File: config.mk
export PLATFORM = asap7
export DESIGN_NAME = fsm_receptor_flat
export DESIGN_NICKNAME = d
export VERILOG_FILES = /design/src/rtl/fsm_receptor_pkg.sv /design/src/rtl/fsm_receptor_if.sv /design/src/rtl/fsm_receptor_rx_fifo.sv /design/src/rtl/fsm_receptor.sv /design/src/flat_wrapper.sv
export SDC_FILE = /design/constraint.sdc
export NUM_CORES = 1
export LEC_CHECK = 0
export ABC_AREA = 0
export ABC_CLOCK_PERIOD_IN_PS = 560
export BUFFER_PORTS_ARGS = -buffer_cell BUFx2_ASAP7_75t_R
export CAP_MARGIN = 10
export CORE_MARGIN = 1.5
export CORE_UTILIZATION = 45
export CORNER = WC
export DETAILED_ROUTE_END_ITERATION = 8
export PLACE_DENSITY = 0.77
export SETUP_SLACK_MARGIN = 5.0
export SLEW_MARGIN = 20
export SYNTH_ARGS = -nofsm -noshare
export SYNTH_HDL_FRONTEND = slang
export SYNTH_HIERARCHICAL = 1
export SYNTH_MINIMUM_KEEP_SIZE = 0
export SYNTH_SLANG_ARGS = --single-unit
File: constraint.sdc
# times in ps, capacitances in fF
create_clock -name clk -period 560 [get_ports clk]
set_input_delay 28 -clock clk [delete_from_list [all_inputs] [get_ports clk]]
set_output_delay 28 -clock clk [all_outputs]
set_load 0.5 [all_outputs]
File: src/rtl/fsm_receptor_pkg.sv
// Shared types and handshake codes for the send/ack receptor.
// Imported by the FSM top and its FIFO.
package receptor_pkg;

  typedef enum logic {
    IDLE = 1'b0,
    ACK  = 1'b1
  } rx_state_t;

  localparam logic [1:0] SEND_IDLE = 2'b00;
  localparam logic [1:0] SEND_REQ  = 2'b01;
  localparam logic [1:0] ACK_IDLE  = 2'b00;
  localparam logic [1:0] ACK_OK    = 2'b01;

endpackage

File: src/rtl/fsm_receptor_if.sv
// Bundle of the send/ack handshake and the read/status port of one receptor.
// master = processor/consumer side, slave = fsm_receptor.
interface fsm_receptor_if #(
  parameter int DATA_W = 16,
  parameter int DEPTH  = 4,
  parameter int CNT_W  = 16
);
  localparam int CW = $clog2(DEPTH) + 1;

  logic [1:0]        send;
  logic [DATA_W-1:0] dado;
  logic [1:0]        ack;
  logic              rd_en;
  logic [DATA_W-1:0] rd_data;
  logic [CW-1:0]     count;
  logic              empty;
  logic              full;
  logic [CNT_W-1:0]  rx_total;
  logic              err;

  modport master (
    output send, dado, rd_en,
    input  ack, rd_data, count, empty, full, rx_total, err
  );

  modport slave (
    input  send, dado, rd_en,
    output ack, rd_data, count, empty, full, rx_total, err
  );
endinterface

File: src/rtl/fsm_receptor_rx_fifo.sv
// Word buffer for the receptor: DEPTH-entry circular FIFO with registered read data.
// Writes are dropped when full, reads are ignored when empty; no write-to-read bypass.
module rx_fifo #(
  parameter int DATA_W = 16,
  parameter int DEPTH  = 4
) (
  input  logic                       clk,
  input  logic                       rst,
  input  logic                       wr_en_i,
  input  logic [DATA_W-1:0]          wr_data_i,
  input  logic                       rd_en_i,
  output logic [DATA_W-1:0]          rd_data_o,
  output logic [$clog2(DEPTH):0]     count_o,
  output logic                       empty_o,
  output logic                       full_o
);
  localparam int PTR_W = $clog2(DEPTH);
  localparam int CW    = PTR_W + 1;

  logic [DATA_W-1:0] mem_q [DEPTH];
  logic [PTR_W-1:0]  wr_ptr_q, rd_ptr_q;
  logic [CW-1:0]     count_q, count_d;
  logic [DATA_W-1:0] rd_data_q;
  logic              do_wr, do_rd;

  assign empty_o = (count_q == '0);
  assign full_o  = (count_q == CW'(DEPTH));
  assign do_wr   = wr_en_i && !full_o;
  assign do_rd   = rd_en_i && !empty_o;

  always_comb begin
    count_d = count_q;
    case ({do_wr, do_rd})
      2'b10:   count_d = count_q + CW'(1);
      2'b01:   count_d = count_q - CW'(1);
      default: count_d = count_q;
    endcase
  end

  // Pointer arithmetic wraps naturally since DEPTH is a power of two.
  always_ff @(posedge clk or posedge rst) begin
    if (rst) begin
      wr_ptr_q  <= '0;
      rd_ptr_q  <= '0;
      count_q   <= '0;
      rd_data_q <= '0;
    end else begin
      count_q <= count_d;
      if (do_wr) wr_ptr_q <= wr_ptr_q + PTR_W'(1);
      if (do_rd) begin
        rd_data_q <= mem_q[rd_ptr_q];
        rd_ptr_q  <= rd_ptr_q + PTR_W'(1);
      end
    end
  end

  always_ff @(posedge clk) begin
    if (do_wr) mem_q[wr_ptr_q] <= wr_data_i;
  end

  assign rd_data_o = rd_data_q;
  assign count_o   = count_q;
endmodule

File: src/rtl/fsm_receptor.sv
// Four-phase send/ack receiver: accepts one word per handshake into rx_fifo,
// counts accepted words and latches a sticky error on illegal send codes.
module fsm_receptor
  import receptor_pkg::*;
#(
  parameter int DATA_W = 16,
  parameter int DEPTH  = 4,
  parameter int CNT_W  = 16
) (
  input  logic           clk,
  input  logic           rst,
  fsm_receptor_if.slave  bus
);
  rx_state_t        state_q, state_d;
  logic [CNT_W-1:0] rx_total_q, rx_total_d;
  logic             err_q, err_d;
  logic             wr_en;

  always_ff @(posedge clk or posedge rst) begin
    if (rst) begin
      state_q    <= IDLE;
      rx_total_q <= '0;
      err_q      <= 1'b0;
    end else begin
      state_q    <= state_d;
      rx_total_q <= rx_total_d;
      err_q      <= err_d;
    end
  end

  // Illegal codes never match SEND_REQ/SEND_IDLE, so they leave the state alone.
  always_comb begin
    state_d    = state_q;
    rx_total_d = rx_total_q;
    err_d      = err_q;
    wr_en      = 1'b0;
    if (bus.send[1]) err_d = 1'b1;
    case (state_q)
      IDLE: begin
        if (bus.send == SEND_REQ && !bus.full) begin
          wr_en      = 1'b1;
          rx_total_d = rx_total_q + CNT_W'(1);
          state_d    = ACK;
        end
      end
      ACK: begin
        if (bus.send == SEND_IDLE) state_d = IDLE;
      end
      default: state_d = IDLE;
    endcase
  end

  assign bus.ack      = (state_q == ACK) ? ACK_OK : ACK_IDLE;
  assign bus.rx_total = rx_total_q;
  assign bus.err      = err_q;

  rx_fifo #(
    .DATA_W (DATA_W),
    .DEPTH  (DEPTH)
  ) u_fifo (
    .clk       (clk),
    .rst       (rst),
    .wr_en_i   (wr_en),
    .wr_data_i (bus.dado),
    .rd_en_i   (bus.rd_en),
    .rd_data_o (bus.rd_data),
    .count_o   (bus.count),
    .empty_o   (bus.empty),
    .full_o    (bus.full)
  );
endmodule

File: src/flat_wrapper.sv
// flat-port wrapper written by rule: the top's interface ports become plain ports
module fsm_receptor_flat import receptor_pkg::*;
#(
  parameter int DATA_W = 16,
  parameter int DEPTH  = 4,
  parameter int CNT_W  = 16
)
  (clk, rst, bus_send, bus_dado, bus_rd_en, bus_ack, bus_rd_data, bus_count, bus_empty, bus_full, bus_rx_total, bus_err);
  fsm_receptor_if #(.DATA_W(DATA_W), .DEPTH(DEPTH), .CNT_W(CNT_W)) bus_i ();
  input  logic clk;
  input  logic rst;
  input wire logic [$bits(bus_i.send)-1:0] bus_send;
  input wire logic [$bits(bus_i.dado)-1:0] bus_dado;
  input wire logic [$bits(bus_i.rd_en)-1:0] bus_rd_en;
  output wire logic [$bits(bus_i.ack)-1:0] bus_ack;
  output wire logic [$bits(bus_i.rd_data)-1:0] bus_rd_data;
  output wire logic [$bits(bus_i.count)-1:0] bus_count;
  output wire logic [$bits(bus_i.empty)-1:0] bus_empty;
  output wire logic [$bits(bus_i.full)-1:0] bus_full;
  output wire logic [$bits(bus_i.rx_total)-1:0] bus_rx_total;
  output wire logic [$bits(bus_i.err)-1:0] bus_err;
  assign bus_i.send = bus_send;
  assign bus_i.dado = bus_dado;
  assign bus_i.rd_en = bus_rd_en;
  assign bus_ack = bus_i.ack;
  assign bus_rd_data = bus_i.rd_data;
  assign bus_count = bus_i.count;
  assign bus_empty = bus_i.empty;
  assign bus_full = bus_i.full;
  assign bus_rx_total = bus_i.rx_total;
  assign bus_err = bus_i.err;
  fsm_receptor #(.DATA_W(DATA_W), .DEPTH(DEPTH), .CNT_W(CNT_W)) u_core (.clk(clk), .rst(rst), .bus(bus_i));
endmodule
Yosys cells after proc, flatten, opt, wreduce, memory -nomap -nowiden

Memory sizes are Yosys's and may differ from the RTL's. A register that Yosys moved wholly into a read port is not among the register bits.
Index checks and enable logic that the tools add are counted.
Widths: inputs -> output; s select.

Logic and storage cells: 34
Output and inout bits: 40
Memory bits (writable): 64
Memories kept: 1
Input bits: 21
Register bits: 25

Memories:

| memory              | depth | width | rd ports | clocked after memory_dff | wr ports | line                       | text |
|---|---|---|---|---|---|---|---|
| u_core.u_fifo.mem_q | 4     | 16    | 1        | 1                        | 1        | fsm_receptor_rx_fifo.sv:20 | `logic [DATA_W-1:0] mem_q [DEPTH];` |

Bitwise gates (word level): 1
Equality and inequality tests: 4
Mux-type cells: 8
Add/subtract/negate cells: 5
Reductions and logical operators: 9

Operators with widths:

| kind                  | count |
|---|---|
| $add 16x1->16 const B | 1 |
| $mux 1                | 6 |
| $pmux 3 s2            | 1 |
| $add 2x1->2 const B   | 2 |
| $eq 2x1->1 const B    | 2 |
| $add 3x1->3 const B   | 1 |
| $eq 3x3->1 const B    | 1 |
| $logic_and 1x1->1     | 3 |
| $logic_not 3->1       | 1 |
| $sub 3x1->3 const B   | 1 |
| $eq 2x2->1 const B    | 1 |
| $logic_not 1->1       | 2 |
| $logic_not 2->1       | 1 |
| $pmux 1 s2            | 1 |
| $reduce_and 2->1      | 1 |
| $reduce_bool 2->1     | 1 |
| $not 1->1             | 1 |

Logic depth before layout (Yosys ltp)

Gate-level depths: netlist of the first run.

Depth in word-level cells: 8
Gate-level depth with buffers: 10
Gate-level depth less buffers: 8

Hierarchy

Netlist of the first run, hierarchy kept.

By module, submodules not included:

| module       | cells each | sequential area each (um^2) | area an instance (um^2) | instances |
|---|---|---|---|---|
| rx_fifo      | 448        | 27.381                      | 58.582                  | 1 |
| fsm_receptor | 84         | 6.823                       | 13.020                  | 1 |

Worst setup path after synthesis of the first run

No wires, ideal clock.

Path kind: register to register
Start: register u_core.u_fifo.count_q[1] (netlist: u_core/u_fifo/count_o[1])
End: register u_core.u_fifo.count_q[2] (netlist: u_core/u_fifo/count_o[2])
Setup slack: 50.1 ps
Library setup time: 11.2 ps
Arrival: 498.8 ps
Stages on the path, launching flop included: 10
Cells stage by stage: DFFASRHQNx1 NAND2x2 NOR2x1 OR2x4 NOR2x1 INVx1 OR3x1 OR3x1 OA211x2 BUFx2

Word-level cells in the longest chain between the ends: 8

Ends and longest elaborated chain:

| item                                            | line                       | text |
|---|---|---|
| start: declaration                              | fsm_receptor_rx_fifo.sv:22 | `logic [CW-1:0] count_q, count_d;` |
| start signal: assignment                        | fsm_receptor_rx_fifo.sv:48 | `count_q <= count_d;` |
| $eq 3x3->1 (*)                                  | fsm_receptor_rx_fifo.sv:27 | `assign full_o = (count_q == CW'(DEPTH));` |
| net bus_full                                    | flat_wrapper.sv:19         | `output wire logic [$bits(bus_i.full)-1:0] bus_full;` |
| $logic_not 1->1 (*)                             | fsm_receptor.sv:40         | `if (bus.send == SEND_REQ && !bus.full) begin` |
| $logic_and 1x1->1 (*)                           | fsm_receptor.sv:40         |  |
| $mux 1 (*)                                      | fsm_receptor.sv:40         |  |
| $mux 1 (*)                                      | fsm_receptor.sv:38         | `case (state_q)` |
| net u_core.wr_en                                | fsm_receptor.sv:17         | `logic wr_en;` |
| $logic_and 1x1->1 (*)                           | fsm_receptor_rx_fifo.sv:28 | `assign do_wr = wr_en_i && !full_o;` |
| $eq 2x1->1 or $eq 2x2->1 (tied branches)        | fsm_receptor_rx_fifo.sv:33 | `case ({do_wr, do_rd})` |
| $pmux 3 s2 or $reduce_bool 2->1 (tied branches) | --                         |  |

Mark *: on every way through the listed nets, which the timed path passes. The rest lies on a longest branch.
A chain may end at the register's enable or synchronous reset.

Worst setup path after layout of the first run

Start: register u_core.u_fifo.count_q[1] (netlist: u_core/u_fifo/count_o[1])
End: memory u_core.u_fifo.mem_q[3][9]

Word-level cells in the longest chain between the ends: 8

Ends and longest elaborated chain:

| item                         | line                       | text |
|---|---|---|
| $eq 3x3->1                   | fsm_receptor_rx_fifo.sv:27 |  |
| $logic_not 1->1              | fsm_receptor.sv:40         |  |
| $logic_and 1x1->1            | fsm_receptor.sv:40         |  |
| $mux 1                       | fsm_receptor.sv:40         |  |
| $mux 1                       | fsm_receptor.sv:38         |  |
| net u_core.wr_en             | fsm_receptor.sv:17         |  |
| $logic_and 1x1->1            | fsm_receptor_rx_fifo.sv:28 |  |
| $mux 1                       | fsm_receptor_rx_fifo.sv:58 | `if (do_wr) mem_q[wr_ptr_q] <= wr_data_i;` |
| $mux 1 (not written as such) | fsm_receptor_rx_fifo.sv:58 |  |
| end: declaration             | fsm_receptor_rx_fifo.sv:20 |  |

The timed path passes the listed nets, and every way through them passes these cells.

==> metrics, run 1 <==
syn avg cell area=0.135 µm²; Placer Congestion=0.567; netlist area before placement=71.6 µm²; vias in the first global route=4,385; endpoint class of the critical path=flop; Detailed Place HPWL=909 µm; synth warn=34; Setup Skew=7.49 ps; # fillers=768; Horiz. Die Dim=15.6 µm; maximum clock rate=1.86 GHz; most common cell in the netlist=INVx1; final hold slack=6.27 ps; final net count=683; worst min-delay path startpoint=bus_dado[0]; ranking of synthesized cells by area=DFFHQNx1, DFFASRHQNx1, OA211x2; Placed Cells incl. Taps=696; Tcrit/Tclk final=0.960; Finished Cell Area=82.9 µm²; CORE AREA=156 µm²; Clock Tree Buf Depth=2; Final ANT Viol Nets=0; sequential area share after synthesis=0.478; Starting Density=0.458; top-level port count=61; Reg area=34.2 µm²; routed vias/inst=6.35; row count=46; CTS tree=done; Reg clk slew, reported paths=47 ps; htree depth=3; Die ar.=244 µm²; non-filler instance count after layout=759; placed instance area=77.5 µm²; post-synth top area share=0.261; Worst IR Drop VDD=2810 µV; CP Data Arrival Time=634 ps; crit start category=flop; Total Routed Length=1.34 mm; Pins Over Slew Limit=0; Slew headroom=0.294; unrepaired setup endpoints after global routing=no; worst-skew pair later-pin latency=98 ps; first-pass GRT wire length=2.14 mm; share of layout cells above drive strength 1=0.360; Max Cap Viol=0; Critical path origin=u_core/u_fifo/count_o[1]; total track usage=0.0668; multi-input logic area=29.6 µm²; Area Growth Syn to Fin=15.7%; die height=15.6 µm; Post-synth top cells=INVx1, DFFHQNx1, AO21x1, DFFASRHQNx1, OA211x2; Leak=875 nW; total negative slack=0 ps; DRT iter0 DRCs=117; synthesis-stage register bit count=105; diode count=0; endpoints failing hold=0; Synth Instances=532; synth unique cells=31; Worst-Margin Slew=226 ps; DRC=0; Period minus WS final=538 ps; asr flop ratio synth=0.390; status=finished clean; Vias=4,816; Final setup viols=0; largest net degree at the start of global routing=66; Pwr Density=9240 mW/mm²; post-synth top area cell=DFFHQNx1; Post-synth top flop=DFFHQNx1; R2R Path Start=u_core/u_fifo/count_o[1]; input/output buffers=59; number of CTS-inserted buffers=9; Avg WL per Cell=1.76 µm; DRT Pass-1 Iters=3; CTS sink count=105; hold crit path type=in -> reg; CP max FO=24; total grt overflow=0; critical path class=reg -> reg; clk root buf=BUFx4; CP required=656 ps
==> final cells by class <==
type,count,area share
tie,42,0.0222
timing repair buffer,115,0.107
multi-input combinational,296,0.357
tap,92,0.0324
inverter,93,0.0496
clock inverter,6,0.00616
clock buffer,10,0.0135
sequential,105,0.413
==> registers in the layout, summed over array words and instances (netlist names) <==
name,cells
u_core/u_fifo/rd_ptr_q,2
u_core/u_fifo/rd_data_o,16
u_core/u_fifo/mem_q,64
u_core/bus.rx_total,16
u_core/bus.err,1
u_core/u_fifo/wr_ptr_q,2
u_core/state_q,1
u_core/u_fifo/count_o,3
==> critical path, stage by stage (launching register included) <==
cell	delay, ps
DFFASRHQNx1	128
NAND2x2	56
NOR2x1	28
OR2x4	58
NOR2x1	53
OA211x2	82
BUFx6f	61
NOR2x1	24
AO21x1	35
==> through the flow <==
step                      power [mW]  setup slack (ps)   util
after floorplan                0.629              50.1      -
after global routing           0.794              5.20  0.530
after global placement         0.668              24.2  0.496
after CTS                      0.764              5.75  0.525
final                          0.765              22.2  0.530
after detailed placement       0.675              10.6  0.496
==> layout by cell type, fill, tap and decap left out, types with 2 or more instances in the layout <==
cell type	netlist	layout
AND2x2	7	7
AND3x1	33	33
AO21x1	46	46
AO21x2	20	20
BUFx2	13	107
BUFx4	0	9
BUFx6f	12	5
DFFASRHQNx1	41	41
DFFHQNx1	64	64
INVx1	91	91
INVx3	1	5
NAND2x1	36	36
NAND2x2	3	3
NOR2x1	36	36
OA211x2	38	38
OA21x2	18	18
OAI21x1	5	5
OR3x1	25	25
OR4x1	2	2
OR4x2	4	4
TIEHIx1	2	41
XNOR2x1	4	4
XNOR2x2	14	14
==> cells by family after synthesis <==
group           Yosys count  synth area share
simple gates            150             0.189
compound gates          128             0.182
buf+inv                 128             0.108
flops                   105             0.478
xor+xnor                 18            0.0411
other cells               3           0.00183
==> final timing paths <==
| path | endpoint | slack, ps | cells past startpoint |
|---|---|---|---|
| hold reg to reg | u_core/bus.err | 77 | 1 |
| max in group asynchronous | u_core/bus.rx_total[12] | 426 | 7 |
| setup / recovery | u_core/u_fifo/mem_q[3][9] | 22 | 8 |
| setup reg to reg | u_core/u_fifo/mem_q[3][9] | 22 | 8 |
| hold / removal | u_core/u_fifo/mem_q[1][0] | 6 | 4 |
| min in group asynchronous | u_core/bus.rx_total[7] | 16 | 5 |
==> power breakdown <==
| group | switching (mW) | internal (mW) |
|---|---|---|
| Combinational | 0.143 | 0.179 |
| Clock | 0.0587 | 0.0332 |
| Sequential | 0.0472 | 0.304 |
==> metal layers <==
layer / GRT usage / wire, µm / vias up
M1: - / - / 1924
M2: 0.153 / 545 / 2603
M3: 0.135 / 650 / 250
M4: 0.0152 / 103 / 39
M5: 0.0211 / 39 / 0
M6: 0 / 0 / 0
M7: 0 / 0 / -
==> repair_timing <==
| action | 4_1_cts | 5_1_grt |
|---|---|---|
| setup buffers | 0 | 3 |
| pin swaps | 1 | 2 |
| setup endpoints to repair | 7 | 26 |
| endpoints found under the hold margin | 108 | 6 |
| gates resized for setup | 0 | 0 |
| hold buffers | 39 | 3 |
Power figures use the tool's default switching activity.
==> run 2, diff against run 1 <==
--- a/config.mk
+++ b/config.mk
@@ -9,11 +9,13 @@
 export ABC_CLOCK_PERIOD_IN_PS = 560
 export BUFFER_PORTS_ARGS = -buffer_cell BUFx2_ASAP7_75t_R
 export CAP_MARGIN = 10
+export CELL_PAD_IN_SITES_DETAIL_PLACEMENT = 1
+export CELL_PAD_IN_SITES_GLOBAL_PLACEMENT = 1
 export CORE_MARGIN = 1.5
 export CORE_UTILIZATION = 45
 export CORNER = WC
 export DETAILED_ROUTE_END_ITERATION = 8
-export PLACE_DENSITY = 0.77
+export PLACE_DENSITY = 0.89
 export SETUP_SLACK_MARGIN = 5.0
 export SLEW_MARGIN = 20
 export SYNTH_ARGS = -nofsm -noshare
==> run 2 against run 1 <==
Net effect:
- largest cell class unchanged
- sequential power about the same
- routed wire length up 12%
- core utilization is 0.13 points higher
- final cell count is 0.13% lower
- largest power group unchanged
- global-route usage increased by 0.87 points
- design area increased by 0.25%
==> metrics, run 2 (synthesized netlist as in run 1, its figures left out) <==
Horiz. Die Dim=15.6 µm (unchanged); Tcrit/Tclk final=0.937 (-0.0236); total grt overflow=0 (unchanged); htree depth=3 (unchanged); Finished Cell Area=83.1 µm² (+0.25%); CP max FO=32 (+33%); Pwr Density=9490 mW/mm² (+2.8%); diode count=0 (unchanged); Die ar.=244 µm² (unchanged); Worst IR Drop VDD=2340 µV (-17%); max reg flops=64 (unchanged); crit start category=flop; clk root buf=BUFx4; Slew headroom=0.315 (+0.0208); worst-skew pair later-pin latency=98 ps (about the same); R2R cell count=9 (+1); row count=46 (unchanged); critical path class=reg -> reg; DRT iter0 DRCs=84 (-28%); share of layout cells above drive strength 1=0.359 (-0.000961); R2R setup slack=35 ps (+13 ps); Final ANT Viol Nets=0 (unchanged); unrepaired setup endpoints after global routing=no; DRT Pass-1 Iters=3 (unchanged); Final setup viols=0 (unchanged); vias in the first global route=4,824 (+10%); Top reg by flops=u_core/u_fifo/mem_q; input/output buffers=59 (unchanged); commonest non-fill, non-tap cells in the layout=BUFx2, INVx1, DFFHQNx1; number of CTS-inserted buffers=9 (unchanged); Max Cap Viol=0 (unchanged); CP Data Arrival Time=618 ps (-15 ps); hold crit path type=in -> reg; Endpoint, Worst Hold=u_core/u_fifo/mem_q[2][2]; Post-Place Worst Slack=54.2 ps (+43.5 ps); Placer Congestion=0.572 (+0.83%); top-level port count=61 (unchanged); most common cell after layout, fill and taps aside=BUFx2; post-route setup slack=35.5 ps (+13.2 ps); first-pass GRT wire length=2.40 mm (+12%); Detailed Place HPWL=1.01 mm (+11%); R2R Path Start=u_core/u_fifo/count_o[1]; total track usage=0.0755 (+0.00873); Period minus WS final=525 ps (-13.2 ps); Area Growth Syn to Fin=16.0%; die height=15.6 µm (unchanged); CTS sink count=105 (unchanged); # fillers=1,114 (+45%); routed vias/inst=6.50 (+2.4%); Vias=4,927 (+2.3%); placed instance area=77.7 µm² (+0.23%); Starting Density=0.458 (unchanged); RR Endpoint=u_core/u_fifo/mem_q[0][10]; CORE AREA=156 µm² (unchanged); WHS Path Cells=4 (unchanged); Leak=874 nW (-0.11%); endpoint class of the critical path=flop; final core occ=0.532 (+0.00131); Total Routed Length=1.50 mm (+12%); Setup Skew=7.88 ps (+0.391 ps); endpoints failing hold=0 (unchanged); final net count=682 (-0.15%); Worst-Margin Slew=219 ps (-6.66 ps); total negative slack=0 ps (unchanged); maximum clock rate=1.91 GHz (+2.5%); largest net degree at the start of global routing=66 (unchanged); status=finished clean; worst min-delay path startpoint=bus_dado[2]; Avg WL per Cell=1.98 µm (+12%); Clock Tree Buf Depth=2 (unchanged); CP required=654 ps (-2 ps); Reg clk slew, reported paths=47 ps (about the same); Pins Over Slew Limit=0 (unchanged); CTS tree=done; DRC=0 (unchanged)
run 2: changes by cell type in the layout (fill, tap and decap cells not counted), sizes merged:
| cell | before | now |
|---|---|---|
| BUF | 125 | 127 |
| INV | 99 | 96 |
run 2: how the worst max path moves through the flow:
stage,endpoint,slack [ps],cells after the start,startpoint
global route,u_core/u_fifo/mem_q[0][10],19,9,u_core/u_fifo/count_o[1]
floorplan,u_core/u_fifo/count_o[2],50,9,u_core/u_fifo/count_o[1]
finish,u_core/u_fifo/mem_q[0][10],35,9,u_core/u_fifo/count_o[1]
global placement,u_core/u_fifo/mem_q[2][3],66,8,u_core/u_fifo/count_o[1]
CTS,u_core/u_fifo/mem_q[0][6],44,9,u_core/u_fifo/count_o[1]
detailed placement,u_core/u_fifo/mem_q[0][6],54,9,u_core/u_fifo/count_o[1]
run 2: per-stage QoR:
stage	hold slack [ps]	power, mW	cells
finish	5.71	0.789	758
CTS	4.12	0.789	754
floorplan	32.3	0.629	571
detailed placement	65.5	0.680	699
global route	0.376	0.819	758
global placement	64.7	0.672	699
run 2: where the power goes:
part / internal [mW] / total [mW] / leakage (nW) / switching (mW)
combinational: 0.179 / 0.326 / 544 / 0.147
sequential: 0.304 / 0.352 / 292 / 0.0480
clock: 0.0529 / 0.110 / 38.7 / 0.0575
run 2: area by class of cell:
class,instances,area [µm²],area share
sequential,105,34.2,0.412
tap,92,2.68,0.0323
timing repair buffer,114,8.57,0.103
inverter,93,4.11,0.0495
clock buffer,13,1.88,0.0226
tie,42,1.84,0.0221
multi-input combinational,296,29.6,0.356
clock inverter,3,0.233,0.00281
run 2: layer usage:
layer,part of all wire,vias to the layer above,routed length [µm],track usage
M1,-,1921,-,-
M6,0,0,0,0
M4,0.062,43,93,0.0133
M3,0.50,221,752,0.158
M5,0.030,0,45,0.0244
M2,0.41,2742,609,0.170
M7,0,-,0,0
run 2: repair_timing:
action,CTS,global route
endpoints found under the hold margin,108,3
hold buffers,39,2
setup buffers,0,0
resized for setup,0,0
run 2: critical path: stages, from the launching register on:
cell	delay, ps
DFFASRHQNx1	128
NAND2x2	37
NOR2x1	23
OR2x4	58
NOR2x1	37
BUFx2	48
OA211x2	42
BUFx5	64
NOR2x1	32
AO21x1	37
==> run 3, diff against run 2 <==
--- a/config.mk
+++ b/config.mk
@@ -12,10 +12,10 @@
 export CELL_PAD_IN_SITES_DETAIL_PLACEMENT = 1
 export CELL_PAD_IN_SITES_GLOBAL_PLACEMENT = 1
 export CORE_MARGIN = 1.5
-export CORE_UTILIZATION = 45
+export CORE_UTILIZATION = 36
 export CORNER = WC
 export DETAILED_ROUTE_END_ITERATION = 8
-export PLACE_DENSITY = 0.89
+export PLACE_DENSITY = 0.77
 export SETUP_SLACK_MARGIN = 5.0
 export SLEW_MARGIN = 20
 export SYNTH_ARGS = -nofsm -noshare
==> run 3 against run 2 <==
Net effect:
- register-to-register slack better by 5 ps
- total power is 0.44% higher
- fmax is 1.1% higher
- via count is 0.57% lower
- clock-buffer cell count is 3 higher
- design area is 0.39% higher
==> metrics, run 3 (synthesized netlist as in run 1, its figures left out) <==
Setup Skew=7.23 ps (-0.649 ps); Reg clk slew, reported paths=43 ps (-3 ps); most common cell after layout, fill and taps aside=BUFx2; share of layout cells above drive strength 1=0.358 (-0.000964); Pwr Density=9500 mW/mm² (about the same); R2R cell count=9 (unchanged); Clock Tree Buf Depth=2 (unchanged); hold_buf cts=38 (-2.6%); Starting Density=0.370 (-0.0878); DRT iter0 DRCs=80 (-4.8%); CORE AREA=193 µm² (+24%); worst-skew pair later-pin latency=97 ps (about the same); hold crit path type=in -> reg; DRT Pass-1 Iters=3 (unchanged); CP max FO=32 (unchanged); Leak=875 nW (+0.13%); # fillers=1,257 (+13%); htree depth=3 (unchanged); Horiz. Die Dim=17.1 µm (+9.5%); total negative slack=0 ps (unchanged); Setup Buffers After CTS=0 (unchanged); post-route setup slack=40.9 ps (+5.46 ps); Post-Place Worst Slack=51.0 ps (-3.16 ps); Detailed Place HPWL=1.04 mm (+3.3%); DRC=0 (unchanged); clk root buf=BUFx4; Final setup viols=0 (unchanged); Tcrit/Tclk final=0.927 (-0.00974); diode count=0 (unchanged); die height=17.1 µm (+9.5%); Die ar.=293 µm² (+20%); maximum clock rate=1.93 GHz (+1.1%); Top reg by flops=u_core/u_fifo/mem_q; endpoints failing hold=0 (unchanged); Final ANT Viol Nets=0 (unchanged); CTS sink count=105 (unchanged); final core occ=0.431 (-0.100); endpoint class of the critical path=flop; Worst IR Drop VDD=2580 µV (+10%); Vias=4,899 (-0.57%); CP Data Arrival Time=611 ps (-7 ps); largest net degree at the start of global routing=66 (unchanged); total track usage=0.0642 (-0.0113); row count=51 (+11%); Pins Over Slew Limit=0 (unchanged); top-level port count=61 (unchanged); final net count=681 (-0.15%); routed vias/inst=6.39 (-1.7%); Max Cap Viol=0 (unchanged); post_cts resized=0 (unchanged); critical path class=reg -> reg; crit start category=flop; multi-input logic area=29.6 µm² (unchanged); CTS tree=done; total grt overflow=0 (unchanged); input/output buffers=59 (unchanged); commonest non-fill, non-tap cells in the layout=BUFx2, INVx1, DFFHQNx1; CP required=652 ps (-2 ps); Placer Congestion=0.526 (-8.0%); Area Growth Syn to Fin=16.5%; R2R setup slack=41 ps (+5 ps); WHS Path Cells=4 (unchanged); Avg WL per Cell=2.00 µm (+1.2%); status=finished clean; Period minus WS final=519 ps (-5.46 ps); number of CTS-inserted buffers=9 (unchanged); Slew headroom=0.261 (-0.0540); unrepaired setup endpoints after global routing=no; vias in the first global route=4,768 (-1.2%); max reg flops=64 (unchanged); Reg area=34.2 µm² (unchanged); first-pass GRT wire length=2.47 mm (+2.8%); Worst-Margin Slew=236 ps (+17.3 ps); Total Routed Length=1.54 mm (+2.4%)
-- run 3: worst max-delay path, cell delays in order (launching register included) --
cell and delay [ps]:
DFFASRHQNx1 127, NAND2x2 37, NOR2x1 23, OR2x4 58
NOR2x1 36, BUFx2 47, OA211x2 42, BUFx5 62
NOR2x1 31, AO21x1 38
-- run 3: stage by stage --
stage               std cells  instance area [µm²]  hold WS, ps  total power [mW]
finish                    767                 83.4         6.89             0.792
global route              767                 83.4         1.24             0.823
CTS                       763                 83.0         1.37             0.795
detailed placement        709                 78.0         64.3             0.682
global placement          709                 78.0         63.4             0.675
floorplan                 571                 73.3         32.3             0.629
-- run 3: final timing paths --
kind | start | end
hold / removal | bus_dado[2] | u_core/u_fifo/mem_q[1][2]
setup reg to reg | u_core/u_fifo/count_o[1] | u_core/u_fifo/mem_q[0][13]
hold reg to reg | u_core/bus.err | u_core/bus.err
min in group asynchronous | rst | u_core/bus.rx_total[2]
max in group asynchronous | rst | u_core/bus.rx_total[13]
setup / recovery | u_core/u_fifo/count_o[1] | u_core/u_fifo/mem_q[0][13]
-- run 3: area by class of cell --
cell class              count  area share
tie cells                  42      0.0220
inverters                  93      0.0493
well taps                 102      0.0357
multi-input cells         296       0.354
flip-flops and latches    105       0.410
repair buffers            113       0.102
clock buffers              16      0.0266
-- run 3: power by group --
group          internal, mW  switching [mW]  total, mW
logic                 0.179           0.147      0.326
clock network        0.0592          0.0547      0.114
registers             0.304          0.0476      0.352
-- run 3: layer usage --
| metal | vias up | GRT usage | routed length [µm] |
|---|---|---|---|
| M7 | - | 0 | 0 |
| M6 | 0 | 0 | 0 |
| M5 | 0 | 0.0239 | 49 |
| M4 | 39 | 0.0121 | 78 |
| M3 | 186 | 0.127 | 751 |
| M2 | 2754 | 0.149 | 657 |
| M1 | 1920 | - | - |
